**config.mk**
```make
export PLATFORM = ihp-sg13g2
export DESIGN_NAME = cluster_collector
export DESIGN_NICKNAME = d
export VERILOG_FILES = /design/src/rtl/cluster_pkg.sv /design/src/rtl/sat_counter.sv /design/src/rtl/cluster_collector.sv
export SDC_FILE = /design/constraint.sdc
export NUM_CORES = 1
export LEC_CHECK = 0
export ABC_AREA = 1
export BUFFER_PORTS_ARGS = -buffer_cell sg13g2_buf_2
export CELL_PAD_IN_SITES_DETAIL_PLACEMENT = 1
export CELL_PAD_IN_SITES_GLOBAL_PLACEMENT = 2
export CORE_UTILIZATION = 38
export DETAILED_ROUTE_END_ITERATION = 6
export HOLD_SLACK_MARGIN = 0.12
export PLACE_DENSITY_LB_ADDON = 0.2
export SLEW_MARGIN = 20
export SYNTH_ARGS = -nofsm -noshare
export SYNTH_HDL_FRONTEND = slang
export SYNTH_SLANG_ARGS = --single-unit
```
**constraint.sdc**
```tcl
create_clock -name clock -period 1.7 [get_ports clock]
set_clock_uncertainty 0.15 [all_clocks]
set_input_delay 0.17 -clock clock [delete_from_list [all_inputs] [get_ports clock]]
set_output_delay 0.17 -clock clock [all_outputs]
set_load 0.03 [all_outputs]
```
**src/rtl/cluster_pkg.sv**
```systemverilog
// Shared types and constants for the cluster collector: slot layout, the
// invalid-slot encoding and the collector FSM states.
package cluster_pkg;

    localparam int ADR_W     = 11;
    localparam int CNT_W     = 3;
    localparam int CLUSTER_W = ADR_W + CNT_W;

    localparam logic [ADR_W-1:0] INVALID_ADR = 11'h7FF;

    typedef struct packed {
        logic [ADR_W-1:0] adr;
        logic [CNT_W-1:0] cnt;
    } cluster_t;

    localparam cluster_t INVALID_CLUSTER = '{adr: INVALID_ADR, cnt: 3'h0};

    typedef enum logic {
        IDLE    = 1'b0,
        COLLECT = 1'b1
    } state_t;

endpackage

```
**src/rtl/sat_counter.sv**
```systemverilog
// Saturating up-counter: increments on inc and holds once it reaches all-ones.
module sat_counter #(
    parameter int WIDTH = 8
) (
    input  logic             clock,
    input  logic             reset_n,
    input  logic             inc,
    output logic [WIDTH-1:0] count
);

    logic [WIDTH-1:0] count_q;

    always_ff @(posedge clock or negedge reset_n) begin
        if (!reset_n) begin
            count_q <= '0;
        end else if (inc && (count_q != {WIDTH{1'b1}})) begin
            count_q <= count_q + WIDTH'(1);
        end
    end

    assign count = count_q;

endmodule

```
**src/rtl/cluster_collector.sv**
```systemverilog
// Gathers per-pass encoder results into one cluster frame per bunch crossing
// and hands it out over valid/ready. Optional CLUSTER_EARLY_DONE_EN ends a frame
// at the first empty pass and silently drains the rest of that crossing.
module cluster_collector
    import cluster_pkg::*;
#(
    parameter int MXCLUSTERS = 8,
    parameter int MXADRBITS  = 11,
    parameter int MXCNTBITS  = 3,
    parameter int ERRBITS    = 8
) (
    input  logic                            clock,
    input  logic                            reset_n,
    input  logic                            cluster_valid,
    input  logic                            cluster_found,
    input  logic [MXADRBITS-1:0]            adr,
    input  logic [MXCNTBITS-1:0]            cnt,
    input  logic [2:0]                      pass_in,
    input  logic                            frame_ready,
    output logic                            frame_valid,
    output logic [MXCLUSTERS*CLUSTER_W-1:0] frame_data,
    output logic [3:0]                      frame_nclusters,
    output logic [ERRBITS-1:0]              overflow_cnt,
    output logic [ERRBITS-1:0]              seq_err_cnt
);

    localparam logic [2:0] LAST_PASS = 3'(MXCLUSTERS - 1);

    state_t   state_q, state_d;
    logic [2:0] exp_q, exp_d;
    logic [3:0] nclus_q, nclus_d;
    cluster_t buf_q [MXCLUSTERS];
    cluster_t buf_d [MXCLUSTERS];

    logic [MXCLUSTERS*CLUSTER_W-1:0] frame_q, frame_d;
    logic [3:0] nout_q;
    logic       valid_q;

    cluster_t new_slot;
    logic do_start, do_append, early_done, drain_q;
    logic complete, seq_inc, ovf_inc, transfer;

`ifdef CLUSTER_EARLY_DONE_EN
    assign early_done = !cluster_found;

    // Set when a frame ends early so the tail of that crossing is swallowed.
    always_ff @(posedge clock or negedge reset_n) begin
        if (!reset_n) begin
            drain_q <= 1'b0;
        end else if (complete && early_done) begin
            drain_q <= 1'b1;
        end else if (do_start) begin
            drain_q <= 1'b0;
        end
    end
`else
    assign early_done = 1'b0;
    assign drain_q    = 1'b0;
`endif

    // exp_q is never 0 while collecting, so a pass-0 result always (re)starts.
    assign do_start  = cluster_valid && (pass_in == 3'd0);
    assign do_append = cluster_valid && (state_q == COLLECT) && (pass_in == exp_q);
    assign seq_inc   = cluster_valid &&
                       (((state_q == COLLECT) && (pass_in != exp_q)) ||
                        ((state_q == IDLE) && (pass_in != 3'd0) && !drain_q));
    assign complete  = (do_start && ((MXCLUSTERS == 1) || early_done)) ||
                       (do_append && ((pass_in == LAST_PASS) || early_done));

    always_comb begin
        new_slot = INVALID_CLUSTER;
        if (cluster_found) begin
            new_slot.adr = adr;
            new_slot.cnt = cnt;
        end
    end

    always_comb begin
        state_d = state_q;
        exp_d   = exp_q;
        nclus_d = nclus_q;
        for (int i = 0; i < MXCLUSTERS; i++) begin
            buf_d[i] = buf_q[i];
        end
        if (do_start) begin
            for (int i = 0; i < MXCLUSTERS; i++) begin
                buf_d[i] = INVALID_CLUSTER;
            end
            buf_d[0] = new_slot;
            nclus_d  = {3'b000, cluster_found};
            exp_d    = 3'd1;
            state_d  = COLLECT;
        end else if (do_append) begin
            for (int i = 0; i < MXCLUSTERS; i++) begin
                if (3'(i) == pass_in) begin
                    buf_d[i] = new_slot;
                end
            end
            nclus_d = nclus_q + {3'b000, cluster_found};
            exp_d   = exp_q + 3'd1;
        end else if (cluster_valid && (state_q == COLLECT)) begin
            state_d = IDLE;
            exp_d   = 3'd0;
        end
        if (complete) begin
            state_d = IDLE;
            exp_d   = 3'd0;
        end
    end

    for (genvar gi = 0; gi < MXCLUSTERS; gi++) begin : g_pack
        assign frame_d[gi*CLUSTER_W +: CLUSTER_W] = buf_d[gi];
    end

    always_ff @(posedge clock or negedge reset_n) begin
        if (!reset_n) begin
            state_q <= IDLE;
            exp_q   <= 3'd0;
            nclus_q <= 4'd0;
            for (int i = 0; i < MXCLUSTERS; i++) begin
                buf_q[i] <= INVALID_CLUSTER;
            end
        end else begin
            state_q <= state_d;
            exp_q   <= exp_d;
            nclus_q <= nclus_d;
            for (int i = 0; i < MXCLUSTERS; i++) begin
                buf_q[i] <= buf_d[i];
            end
        end
    end

    assign transfer = valid_q && frame_ready;
    assign ovf_inc  = complete && valid_q && !frame_ready;

    // A held frame is never overwritten; a completion racing a transfer wins the slot.
    always_ff @(posedge clock or negedge reset_n) begin
        if (!reset_n) begin
            valid_q <= 1'b0;
            frame_q <= {MXCLUSTERS{INVALID_CLUSTER}};
            nout_q  <= 4'd0;
        end else if (complete && !ovf_inc) begin
            valid_q <= 1'b1;
            frame_q <= frame_d;
            nout_q  <= nclus_d;
        end else if (transfer) begin
            valid_q <= 1'b0;
        end
    end

    assign frame_valid     = valid_q;
    assign frame_data      = frame_q;
    assign frame_nclusters = nout_q;

    sat_counter #(.WIDTH(ERRBITS)) u_overflow_cnt (
        .clock   (clock),
        .reset_n (reset_n),
        .inc     (ovf_inc),
        .count   (overflow_cnt)
    );

    sat_counter #(.WIDTH(ERRBITS)) u_seq_err_cnt (
        .clock   (clock),
        .reset_n (reset_n),
        .inc     (seq_inc),
        .count   (seq_err_cnt)
    );

endmodule

```
# After elaboration in Yosys (flattened, before gate mapping)
# Cells that the tools add are included.
dict set report word_totals {
  wordCells 87
  in_bits 22
  ff_bits 253
  out_inout_bits 133
}
dict set report op_classes {
  bitwise_logic 1
  n_reduce_logical 22
  eq_ne 13
  muxes 23
  addsub 4
}
# op count
set ops {}
lappend ops {{$mux 112} 2}
lappend ops {{$mux 14} 9}
lappend ops {{$add 8x1->8 const B} 2}
lappend ops {{$ne 8x8->1 const B} 2}
lappend ops {{$logic_and 1x1->1} 13}
lappend ops {{$eq 3x3->1 const A} 4}
lappend ops {{$mux 3} 4}
lappend ops {{$mux 4} 2}
lappend ops {{$eq 2x3->1 const A} 2}
lappend ops {{$mux 1} 6}
lappend ops {{$reduce_bool 3->1} 2}
lappend ops {{$add 4x1->4} 1}
lappend ops {{$reduce_bool 4->1} 1}
lappend ops {{$add 3x1->3 const B} 1}
lappend ops {{$eq 1x3->1 const A} 1}
lappend ops {{$eq 3x3->1} 1}
lappend ops {{$eq 3x3->1 const B} 1}
lappend ops {{$logic_not 3->1} 1}
lappend ops {{$ne 3x2->1 const B} 1}
lappend ops {{$ne 3x3->1} 1}
lappend ops {{$logic_not 1->1} 2}
lappend ops {{$reduce_and 2->1} 1}
lappend ops {{$reduce_bool 2->1} 1}
lappend ops {{$logic_or 1x1->1} 1}
lappend ops {{$not 1->1} 1}

# Logic depth before layout (Yosys ltp)
# Gate-level depths: netlist of the first run.
dict set report depth {
  word_depth 8
  ltp_mapped 12
  depth_no_buf 11
}

# Hierarchy
# From an unflattened synthesis of the first run, not the netlist that was laid out.
dict set report hier_totals {
  cells_unflattened 1138
  area_unflattened_um2 19261.3
}
# mod seq_area_each_um2 n_inst area_each_um2 cells_per_inst
set modules_own_cells {}
lappend modules_own_cells {cluster_collector 11071.5 1 17715.5 1032}
lappend modules_own_cells {sat_counter 391.9 2 772.9 53}

# Worst setup path before layout of the first run
# OpenSTA, ideal clock, no wires.
dict set report synth_timing {
  path_type {input-to-reg}
  startpoint {in pass_in[0]}
  endpoint {reg frame_q[1], in the netlist frame_data[1]}
  slack_ns 0.307
  path_stages 10
  path_buffers 4
  t_arrival_ns 1.121
  required_time_ns 1.428
  path_cell_list {buf_8 -> xnor2_1 -> nand2_2 -> nor3_2 -> buf_8 -> nand2_2 -> nor2_2 -> buf_8 -> buf_4 -> mux2_1}
}
dict set report synth_via {
  elab_chain_cells 7
  word_cells_on_any_way 13
}
# item line
set synth_rtl {}
lappend synth_rtl {{from (decl)} cluster_collector.sv:18} ;# input logic [2:0] pass_in,
lappend synth_rtl {{$eq 3x3->1} cluster_collector.sv:63} ;# assign do_append = cluster_valid && (state_q == COLLECT) && (pass_in == exp_q);
lappend synth_rtl {{$logic_and 1x1->1} cluster_collector.sv:63}
lappend synth_rtl {{$logic_and 1x1->1} cluster_collector.sv:68} ;# (do_append && ((pass_in == LAST_PASS) || early_done));
lappend synth_rtl {{$logic_and 1x1->1 (2 in series)} cluster_collector.sv:134} ;# assign ovf_inc = complete && valid_q && !frame_ready;
lappend synth_rtl {{$logic_not 1->1} cluster_collector.sv:142} ;# end else if (complete && !ovf_inc) begin
lappend synth_rtl {{$logic_and 1x1->1} cluster_collector.sv:142}
lappend synth_rtl {{to (signal assigned)} cluster_collector.sv:140} ;# frame_q <= {MXCLUSTERS{INVALID_CLUSTER}};
lappend synth_rtl {{to (signal assigned)} cluster_collector.sv:144} ;# frame_q <= frame_d;
lappend synth_rtl {{to (decl)} cluster_collector.sv:35} ;# logic [MXCLUSTERS*CLUSTER_W-1:0] frame_q, frame_d;
# Parallel ways exist; a longest one is shown, timed or not.
# A chain may end at the register's enable or synchronous reset.

# Worst setup path after layout of the first run
dict set report layout_timing {
  startpoint {in cluster_valid}
  endpoint {reg frame_q[49], in the netlist frame_data[49]}
}
dict set report layout_via {
  elab_chain_cells 7
  word_cells_on_any_way 10
}
# item line
set layout_rtl {}
lappend layout_rtl {{from (decl)} cluster_collector.sv:14} ;# input logic cluster_valid,
lappend layout_rtl {{$logic_and 1x1->1 (2 in series)} cluster_collector.sv:63}
lappend layout_rtl {{$logic_and 1x1->1} cluster_collector.sv:68}
lappend layout_rtl {{$logic_and 1x1->1 (2 in series)} cluster_collector.sv:134}
lappend layout_rtl {{$logic_not 1->1} cluster_collector.sv:142}
lappend layout_rtl {{$logic_and 1x1->1} cluster_collector.sv:142}
# Parallel ways exist; a longest one is shown, timed or not.

==> results of run 1 <==
[state kept, by name, indices dropped and copies added, names as in the netlist]
name                  flops
buf_q                   100
exp_q                     3
frame_data              112
frame_nclusters           4
frame_valid               1
nclus_q                   4
state_q                   1
u_overflow_cnt.count      8
u_seq_err_cnt.count       8
[cell usage in the layout, fill, tap and decap left out, drive strengths merged]
cell / n
a21o: 3
a21oi: 94
a22oi: 1
and2: 11
buf: 368
dfrbpq: 241
dlygate4sd3: 11
inv: 199
mux2: 6
nand2: 215
nand2b: 68
nand3: 89
nand4: 1
nor2: 124
nor2b: 6
nor3: 9
nor4: 1
o21ai: 41
xnor2: 8
xor2: 4
[repair_timing]
| item | CTS | global route |
|---|---|---|
| hold buffers | 11 | 0 |
| setup buffers | 1 | 6 |
| gates resized for setup | 4 | 20 |
| hold endpoints to repair | 21 | 0 |
| cloned | 0 | 0 |
| endpoints found under the setup margin | 28 | 125 |
| pin swaps | 1 | 7 |
[path summary, 6_finish.rpt]
| check | from | end | slack (ns) |
|---|---|---|---|
| worst min-delay path | reset_n | frame_data[40] | 0.14 |
| worst min register to register | u_seq_err_cnt.count[5] | u_seq_err_cnt.count[5] | 0.14 |
| max in group asynchronous | reset_n | frame_data[31] | 0.72 |
| min in group clock | u_seq_err_cnt.count[5] | u_seq_err_cnt.count[5] | 0.14 |
| worst max-delay path | cluster_valid | frame_data[49] | 0.08 |
| worst max register to register | exp_q[0] | frame_data[49] | 0.08 |
[critical path, stage by stage]
cell and delay, ns:
dlygate4sd3_1 0.35, buf_2 0.09, nand2_2 0.07, nor3_2 0.19
nand2_2 0.09, nor2_2 0.09, buf_2 0.14, buf_8 0.11
buf_2 0.07, buf_2 0.11, nor2_1 0.05, a21oi_1 0.09
[power breakdown]
group	switching [uW]	internal [uW]	total, uW
Clock	1670	3210	4880
Sequential	169	8310	8480
Combinational	838	467	1310
[cell families (layout without fill, tap and decap cells)]
logic type / after synthesis / in the layout / synth area share [%]
compound gates: 139 / 139 / 6.51
buf+inv: 258 / 578 / 10.2
mux: 6 / 6 / 0.556
simple gates: 524 / 524 / 21.5
xor+xnor: 12 / 12 / 0.890
flops: 241 / 241 / 60.3
[stage by stage]
step / cell area, um2 / setup TNS, ns / hold slack, ns / util (%) / setup WS [ns]
4_1_cts: 23500 / 0 / 0.129 / 46.6 / 0.0200
3_3_place_gp: 21600 / -0.0361 / 0.128 / 42.7 / -0.0265
2_1_floorplan: 19600 / 0 / 0.117 / - / 0.307
3_5_place_dp: 21600 / -4.41 / 0.127 / 42.8 / -0.180
5_1_grt: 23700 / -0.128 / 0.147 / 46.8 / -0.0195
6_report: 23700 / 0 / 0.137 / 46.8 / 0.0808
[final cells by class]
type | instances | area share (%)
sequential | 241 | 49.9
multi-input combinational | 681 | 24.4
clock inverter | 1 | 0.0230
clock buffer | 42 | 7.23
timing repair buffer | 337 | 13.8
inverter | 198 | 4.62
[per-layer routing]
layer   part of all wire [%]  vias to the layer above  global-route usage (%)  wire length, um
Metal4                  0.89                        0                       0              376
Metal3                    45                       44                    13.4            19300
Metal5                     0                        -                       0                0
Metal2                    54                     3792                    19.8            22800
Metal1                     -                     4460                       -                -
==> results.sh, run 1 <==
export IMPL_outcome="complete, no violations"
export IMPL_cts_sinks=241
export IMPL_hpwl_um=32300
export IMPL_drc=0
export IMPL_place_congestion=0.491
export IMPL_grt_setup_unrepaired="yes"
export IMPL_ant_nets=0
export IMPL_setup_viol=0
export IMPL_criticalPathCategory="in2reg"
export IMPL_drtIter0Drc=235
export IMPL_syn2layout_area_growth_pct=20.9
export IMPL_synth_ff_type="dfrbpq_1"
export IMPL_final_max_slew_viol_count=0
export IMPL_fill_cells=3462
export IMPL_synth_most_common_cell="dfrbpq_1"
export IMPL_synth_top_area_share_pct=60.3
export IMPL_dieHeight_um=262
export IMPL_detail_route_first_pass_iterations=4
export IMPL_tightestPinTransition_ns=0.323
export IMPL_wl_um=42500
export IMPL_fmax_ghz=0.618
export IMPL_power_density_nw_per_um2=620
export IMPL_power_total_uw=14700
export IMPL_placementRows=59
export IMPL_grt_max_degree=9
export IMPL_grt_total_usage_pct=8.16
export IMPL_crit_required_ns=1.70
export IMPL_cts_root_buf="buf_8"
export IMPL_tapCellCount=0
export IMPL_critPathMaxFanout=8
export IMPL_multi_input_area_um2=5780
export IMPL_finalNonFillerCells=1500
export IMPL_synthTopCellsByCount="dfrbpq_1, nand2_1, inv_1, nor2_1, a21oi_1"
export IMPL_critPathCaptureType="flip-flop"
export IMPL_numCtsBuffers=40
export IMPL_post_drt_wl_per_cell_um=28.3
export IMPL_h_tree_depth=3
export IMPL_yosys_area_top_type="dfrbpq_1"
export IMPL_fin_crit_sh_pct=95.2
export IMPL_start_util_pct=38.7
export IMPL_synth_net_count=1202
export IMPL_netlist_area_um2=19600
export IMPL_min_path_type="in2async"
export IMPL_drt_vias_per_instance=5.53
export IMPL_synth_avg_cell_area_um2=16.6
export IMPL_cts_buffer_depth=3
export IMPL_hold_viol=0
export IMPL_critPathArrivalTime_ns=1.62
export IMPL_synthCells=1180
export IMPL_antenna_found_initial=0
export IMPL_ir_drop_v=0.0106
export IMPL_clock_latency_ns=0.29
export IMPL_relSlewSlack_pct=87.1
export IMPL_ys_warn_count=1
export IMPL_grt_overflow=0
export IMPL_drv_cap=0
export IMPL_seq_area_um2=11800
export IMPL_num_antenna_cells=0
export IMPL_drive_gt1_share_pct=19.3
export IMPL_ys_ff_latch=241
export IMPL_ys_seq_area_share_pct=60.3
export IMPL_synth_cell_types=29
export IMPL_dieWidth_um=262
export IMPL_cts_reportedPaths_clkPinSlew_ns=0.03
export IMPL_setup_worst_path_start_class="input pin"
export IMPL_rr_worst_depth=11
export IMPL_grt_pass1_vias=9214
export IMPL_power_leakage_uw=1.69
export IMPL_coreArea_um2=50500
export IMPL_io_pins=155
export IMPL_io_buffers=154
export IMPL_post_place_cells=1439
export IMPL_ys_top_cells_by_area="dfrbpq_1, nand2_1, inv_1"
export IMPL_grt_pass1_wl_um=65200
export IMPL_num_vias=8296
export IMPL_finalNetCount=1521
export IMPL_drv_fanout=0
export IMPL_tritoncts="done"
export IMPL_die_area_um2=68600
export IMPL_period_minus_slack_ns=1.62
No activity file was read; power rests on OpenSTA's default activity.
==> inputs of run 2 (changes only) <==
ABC_AREA = default   (was 1)
CORE_UTILIZATION = 39   (was 38)
==> results.sh, run 2 <==
export IMPL_ys_seq_area_share_pct=61.6
export IMPL_synthTopCellsByCount="dfrbpq_1, o21ai_1, nand2_1, inv_1, a21oi_1"
export IMPL_num_antenna_cells=0
export IMPL_final_max_slew_viol_count=0
export IMPL_min_path_type="reg2reg"
export IMPL_outcome="complete, no violations"
export IMPL_ant_nets=0
export IMPL_relSlewSlack_pct=86.6
export IMPL_antenna_found_initial=0
export IMPL_period_minus_slack_ns=1.59
export IMPL_die_area_um2=65800
export IMPL_yosys_area_top_type="dfrbpq_1"
export IMPL_power_leakage_uw=1.60
export IMPL_wl_um=41500
export IMPL_synth_most_common_cell="dfrbpq_1"
export IMPL_cp_cell_sequence="buf_2 -> dlygate4sd3_1 -> and2_1 -> nand4_1 -> buf_4 -> buf_4 -> buf_1 -> o21ai_1 -> o21ai_1 -> and2_1"
export IMPL_synth_cell_types=29
export IMPL_dieHeight_um=257
export IMPL_grt_max_degree=9
export IMPL_synth_top_area_share_pct=61.6
export IMPL_cts_root_buf="buf_8"
export IMPL_setup_viol=0
export IMPL_drt_vias_per_instance=5.86
export IMPL_finalNetCount=1393
export IMPL_hpwl_um=32500
export IMPL_critPathMaxFanout=8
export IMPL_grt_total_usage_pct=8.27
export IMPL_critPathArrivalTime_ns=1.62
export IMPL_fin_util_pct=48.4
export IMPL_h_tree_depth=3
export IMPL_post_place_cells=1305
export IMPL_critPathCaptureType="flip-flop"
export IMPL_drc=0
export IMPL_numCtsBuffers=40
export IMPL_setup_worst_path_start_class="input pin"
export IMPL_post_drt_wl_per_cell_um=30.3
export IMPL_ir_drop_v=0.0100
export IMPL_syn2layout_area_growth_pct=22.6
export IMPL_grt_pass1_vias=8734
export IMPL_ys_warn_count=1
export IMPL_io_buffers=154
export IMPL_io_pins=155
export IMPL_ys_ff_latch=241
export IMPL_synth_ff_type="dfrbpq_1"
export IMPL_criticalPathCategory="in2reg"
export IMPL_synth_avg_cell_area_um2=18.2
export IMPL_hold_viol=0
export IMPL_drtIter0Drc=370
export IMPL_netlist_area_um2=19200
export IMPL_clock_latency_ns=0.29
export IMPL_grt_setup_unrepaired="no"
export IMPL_critPathSlowestCell="dlygate4sd3_1"
export IMPL_largest_reg_flops=112
export IMPL_start_util_pct=39.5
export IMPL_cts_sinks=241
export IMPL_crit_required_ns=1.73
export IMPL_synth_net_count=1074
export IMPL_ys_top_cells_by_area="dfrbpq_1, o21ai_1, nand2_1"
export IMPL_detail_route_first_pass_iterations=4
export IMPL_tightestPinTransition_ns=0.336
export IMPL_num_vias=8041
export IMPL_dieWidth_um=257
export IMPL_tapCellCount=0
export IMPL_drv_fanout=0
export IMPL_finalNonFillerCells=1372
export IMPL_final_cell_mix="dfrbpq_1, buf_2, o21ai_1"
export IMPL_grt_overflow=0
export IMPL_grt_pass1_wl_um=63400
export IMPL_fin_crit_sh_pct=93.3
export IMPL_coreArea_um2=48500
export IMPL_synthCells=1052
export IMPL_final_common_cell="dfrbpq_1"
export IMPL_fin_setup_tns_ns=0
export IMPL_placementRows=58
export IMPL_max_stage_delay_ns=0.37
export IMPL_tritoncts="done"
export IMPL_drive_gt1_share_pct=18.9
export IMPL_drv_cap=0
export IMPL_fmax_ghz=0.630
export IMPL_cts_buffer_depth=3
export IMPL_power_density_nw_per_um2=591
export IMPL_place_congestion=0.504
export IMPL_cts_reportedPaths_clkPinSlew_ns=0.03
[run 2: repair_timing]
| item | 4_1_cts | 5_1_grt |
|---|---|---|
| endpoints found under the hold margin | 70 | 0 |
| gates resized for setup | 2 | 7 |
| hold buffers | 23 | 0 |
| endpoints found under the setup margin | 33 | 75 |
| cloned | 0 | 0 |
| setup buffers | 0 | 1 |
| pin swaps | 0 | 3 |
[run 2: worst paths after layout]
path	from	endpoint	slack, ns	depth (start not counted)
setup reg to reg	exp_q[0]	buf_q[72]	0.13	8
min in group asynchronous	reset_n	frame_data[8]	0.52	3
hold / removal	buf_q[67]	frame_data[53]	0.13	2
max in group asynchronous	reset_n	frame_data[48]	0.46	5
setup / recovery	cluster_valid	buf_q[72]	0.11	10
hold reg to reg	buf_q[67]	frame_data[53]	0.13	2
[run 2: metrics by stage]
stage / worst slack (ns) / instance area [um2] / power [uW] / hold WS [ns]
2_1_floorplan: 0.304 / 19200 / 8590 / 0.113
3_3_place_gp: -0.0400 / 21400 / 9010 / 0.120
3_5_place_dp: -0.0954 / 21400 / 9030 / 0.126
4_1_cts: 0.0178 / 23500 / 14000 / 0.132
5_1_grt: 0.0120 / 23500 / 14300 / 0.145
6_report: 0.113 / 23500 / 13900 / 0.130
[run 2: per-layer routing]
metal	up-vias	track usage, %	routed length (um)
Metal1	4309	-	-
Metal4	4	0	319
Metal3	61	13.3	18600
Metal2	3667	20.5	22600
Metal5	-	0	20
[run 2: area by class of cell]
type	instances	area (um2)
Fill cell	3178	25000
Inverter	96	523
Timing Repair Buffer	364	3490
Sequential cell	241	11800
Clock buffer	42	1710
Multi-Input combinational cell	628	5950
Clock inverter	1	5.44
[run 2: kinds of logic after synthesis]
logic type	share of synthesized area, %
AO/OA/AOI/OAI	11.7
XOR/XNOR	1.52
buffers and inverters	7.36
flip-flops	61.6
multiplexers	3.22
AND/OR/NAND/NOR	14.6
[run 2: worst max-delay path: cells and delay by family]
family          cells  cell delay, ns
simple gates        3            0.31
buf+inv             5            0.85
compound gates      2            0.30
[run 2: report_power, final]
part | internal (uW) | switching [uW] | total, uW
Combinational | 345 | 601 | 946
Sequential | 7940 | 114 | 8050
Clock | 3210 | 1680 | 4880
==> inputs of run 3 (changes only) <==
SYNTH_HIERARCHICAL = 1   (was default)
==> results.sh, run 3 <==
export IMPL_outcome="complete, no violations"
export IMPL_synth_top_area_share_pct=60.8
export IMPL_num_vias=8242
export IMPL_fmax_ghz=0.621
export IMPL_netlist_area_um2=19300
export IMPL_period_minus_slack_ns=1.61
export IMPL_detail_route_first_pass_iterations=4
export IMPL_hpwl_um=34000
export IMPL_numCtsBuffers=39
export IMPL_drt_vias_per_instance=5.85
export IMPL_final_common_cell="dfrbpq_1"
export IMPL_synth_cell_types=35
export IMPL_h_tree_depth=3
export IMPL_io_buffers=154
export IMPL_grt_total_usage_pct=8.79
export IMPL_ys_seq_area_share_pct=60.8
export IMPL_critPathMaxFanout=4
export IMPL_yosys_area_top_type="dfrbpq_1"
export IMPL_power_frac_comb_pct=7.8
export IMPL_tapCellCount=0
export IMPL_cts_root_buf="buf_8"
export IMPL_synthCells=1077
export IMPL_crit_path_end="u_seq_err_cnt/count[6]"
export IMPL_fin_crit_sh_pct=94.7
export IMPL_drv_fanout=0
export IMPL_num_antenna_cells=0
export IMPL_setup_worst_path_start="exp_q[2]"
export IMPL_r2r_slack_ns=0.09
export IMPL_dieWidth_um=257
export IMPL_ant_nets=0
export IMPL_dr_wl_metal4_um=556
export IMPL_setup_worst_path_start_class="flip-flop"
export IMPL_pwr_share_seq_pct=58.1
export IMPL_criticalPathCategory="reg2reg"
export IMPL_place_congestion=0.516
export IMPL_hold_slack_ns=0.130
export IMPL_switching_share_pct=17.7
export IMPL_io_pins=155
export IMPL_post_drt_wl_per_cell_um=31.2
export IMPL_wl_metal2_um=23500
export IMPL_timing_rr_start="exp_q[2]"
export IMPL_grt_overflow=0
export IMPL_tritoncts="done"
export IMPL_p_sw_uw=2480
export IMPL_tightestPinTransition_ns=0.368
export IMPL_synthTopCellsByCount="dfrbpq_1, nand2_1, a21oi_1, o21ai_1, inv_1"
export IMPL_grt_pass1_wl_um=66700
export IMPL_crit_required_ns=1.73
export IMPL_dieHeight_um=257
export IMPL_clock_latency_ns=0.29
export IMPL_ys_warn_count=5
export IMPL_ys_ff_latch=239
export IMPL_syn2layout_area_growth_pct=21.3
export IMPL_ir_drop_v=0.00820
export IMPL_largest_reg_flops=112
export IMPL_ys_top_cells_by_area="dfrbpq_1, nand2_1, a21oi_1"
export IMPL_drc=0
export IMPL_drtIter0Drc=341
export IMPL_power_density_nw_per_um2=597
export IMPL_placementRows=58
export IMPL_final_max_slew_viol_count=0
export IMPL_internal_power_uw=11500
export IMPL_relSlewSlack_pct=85.3
export IMPL_r2r_end="u_seq_err_cnt/count[6]"
export IMPL_fin_util_pct=48.0
export IMPL_power_frac_clock_pct=34.2
export IMPL_grt_setup_unrepaired="yes"
export IMPL_coreArea_um2=48600
export IMPL_finalNetCount=1430
export IMPL_setup_viol=0
export IMPL_drv_cap=0
export IMPL_min_path_type="reg2reg"
export IMPL_synth_most_common_cell="dfrbpq_1"
export IMPL_cts_sinks=239
export IMPL_hold_viol=0
export IMPL_synth_avg_cell_area_um2=17.9
export IMPL_rr_worst_depth=8
export IMPL_wl_um=44000
export IMPL_grt_max_degree=9
export IMPL_synth_ff_type="dfrbpq_1"
export IMPL_start_util_pct=39.6
export IMPL_critPathCaptureType="flip-flop"
export IMPL_grt_pass1_vias=9190
export IMPL_synth_net_count=1099
export IMPL_wl_metal3_um=19900
export IMPL_die_area_um2=66200
export IMPL_antenna_found_initial=0
export IMPL_drive_gt1_share_pct=20.2
export IMPL_power_leakage_uw=1.60
export IMPL_final_cell_mix="dfrbpq_1, nand2_1, buf_2"
export IMPL_holdPathStages=2
export IMPL_critPathArrivalTime_ns=1.64
export IMPL_cts_reportedPaths_clkPinSlew_ns=0.03
export IMPL_cts_buffer_depth=3
[run 3: cells by family after synthesis]
family / share of synthesized area [%]
buffers and inverters: 8.07
and+or+nand+nor: 15.9
DFF: 60.8
AOI/OAI and AO/OA: 12.0
xor gates and xnor gates: 0.678
muxes: 2.54
[run 3: area by class of cell]
class	instances	area, um2
fill	3230	25300
timing repair buffer	367	3430
clock inverter	1	5.44
clock buffer	41	1660
multi-input combinational	663	6020
sequential	239	11700
inverter	98	533
[run 3: power by group through the flow]
| stage | clock network (uW) | logic, uW | registers [uW] |
|---|---|---|---|
| after floorplan | 0 | 480 | 8230 |
| after global placement | 0 | 1040 | 8170 |
| after detailed placement | 0 | 1060 | 8170 |
| after CTS | 4820 | 1090 | 8110 |
| after global routing | 5020 | 1190 | 8130 |
| final | 4770 | 1080 | 8100 |
[run 3: worst min path at each step]
stage | start | endpoint
after floorplan | buf_q[59] | frame_data[45]
after global placement | frame_data[15] | frame_data[15]
after detailed placement | frame_data[44] | frame_data[44]
after CTS | cluster_valid | exp_q[0]
after global routing | frame_data[72] | frame_data[72]
final | frame_data[20] | frame_data[20]
[run 3: stage by stage]
| stage | cells | total power [uW] | instance area, um2 | setup slack (ns) | TNS (ns) |
|---|---|---|---|---|---|
| after CTS | 1405 | 14000 | 23300 | 0.0186 | 0 |
| after global placement | 1344 | 9210 | 21300 | -0.0426 | -0.210 |
| after detailed placement | 1344 | 9230 | 21300 | -0.0863 | -1.47 |
| final | 1409 | 14000 | 23400 | 0.0901 | 0 |
| after global routing | 1409 | 14300 | 23400 | -0.0289 | -0.0563 |
| after floorplan | 1077 | 8710 | 19300 | -0.0192 | -0.0192 |
[run 3: metal layers]
metal | part of all wire (%) | vias to the layer above | track usage, %
Metal1 | - | 4370 | -
Metal2 | 53 | 3814 | 21.5
Metal3 | 45 | 56 | 14.3
Metal4 | 1.3 | 2 | 0
Metal5 | 0.016 | - | 0
[run 3: what timing repair did]
item,4_1_cts,5_1_grt
setup buffers,1,4
endpoints found under the setup margin,22,70
gates cloned,0,0
hold buffers,18,0
resized for setup,0,10
pin swaps,1,9
hold endpoints to repair,64,0
[run 3: worst max-delay path, stage by stage (launching register included)]
cell      delay [ns]
dfrbpq_2        0.19
xor2_1          0.17
buf_1           0.13
nor3_2          0.04
a221oi_1        0.15
buf_2           0.13
and4_2          0.21
and4_1          0.16
mux2_1          0.16
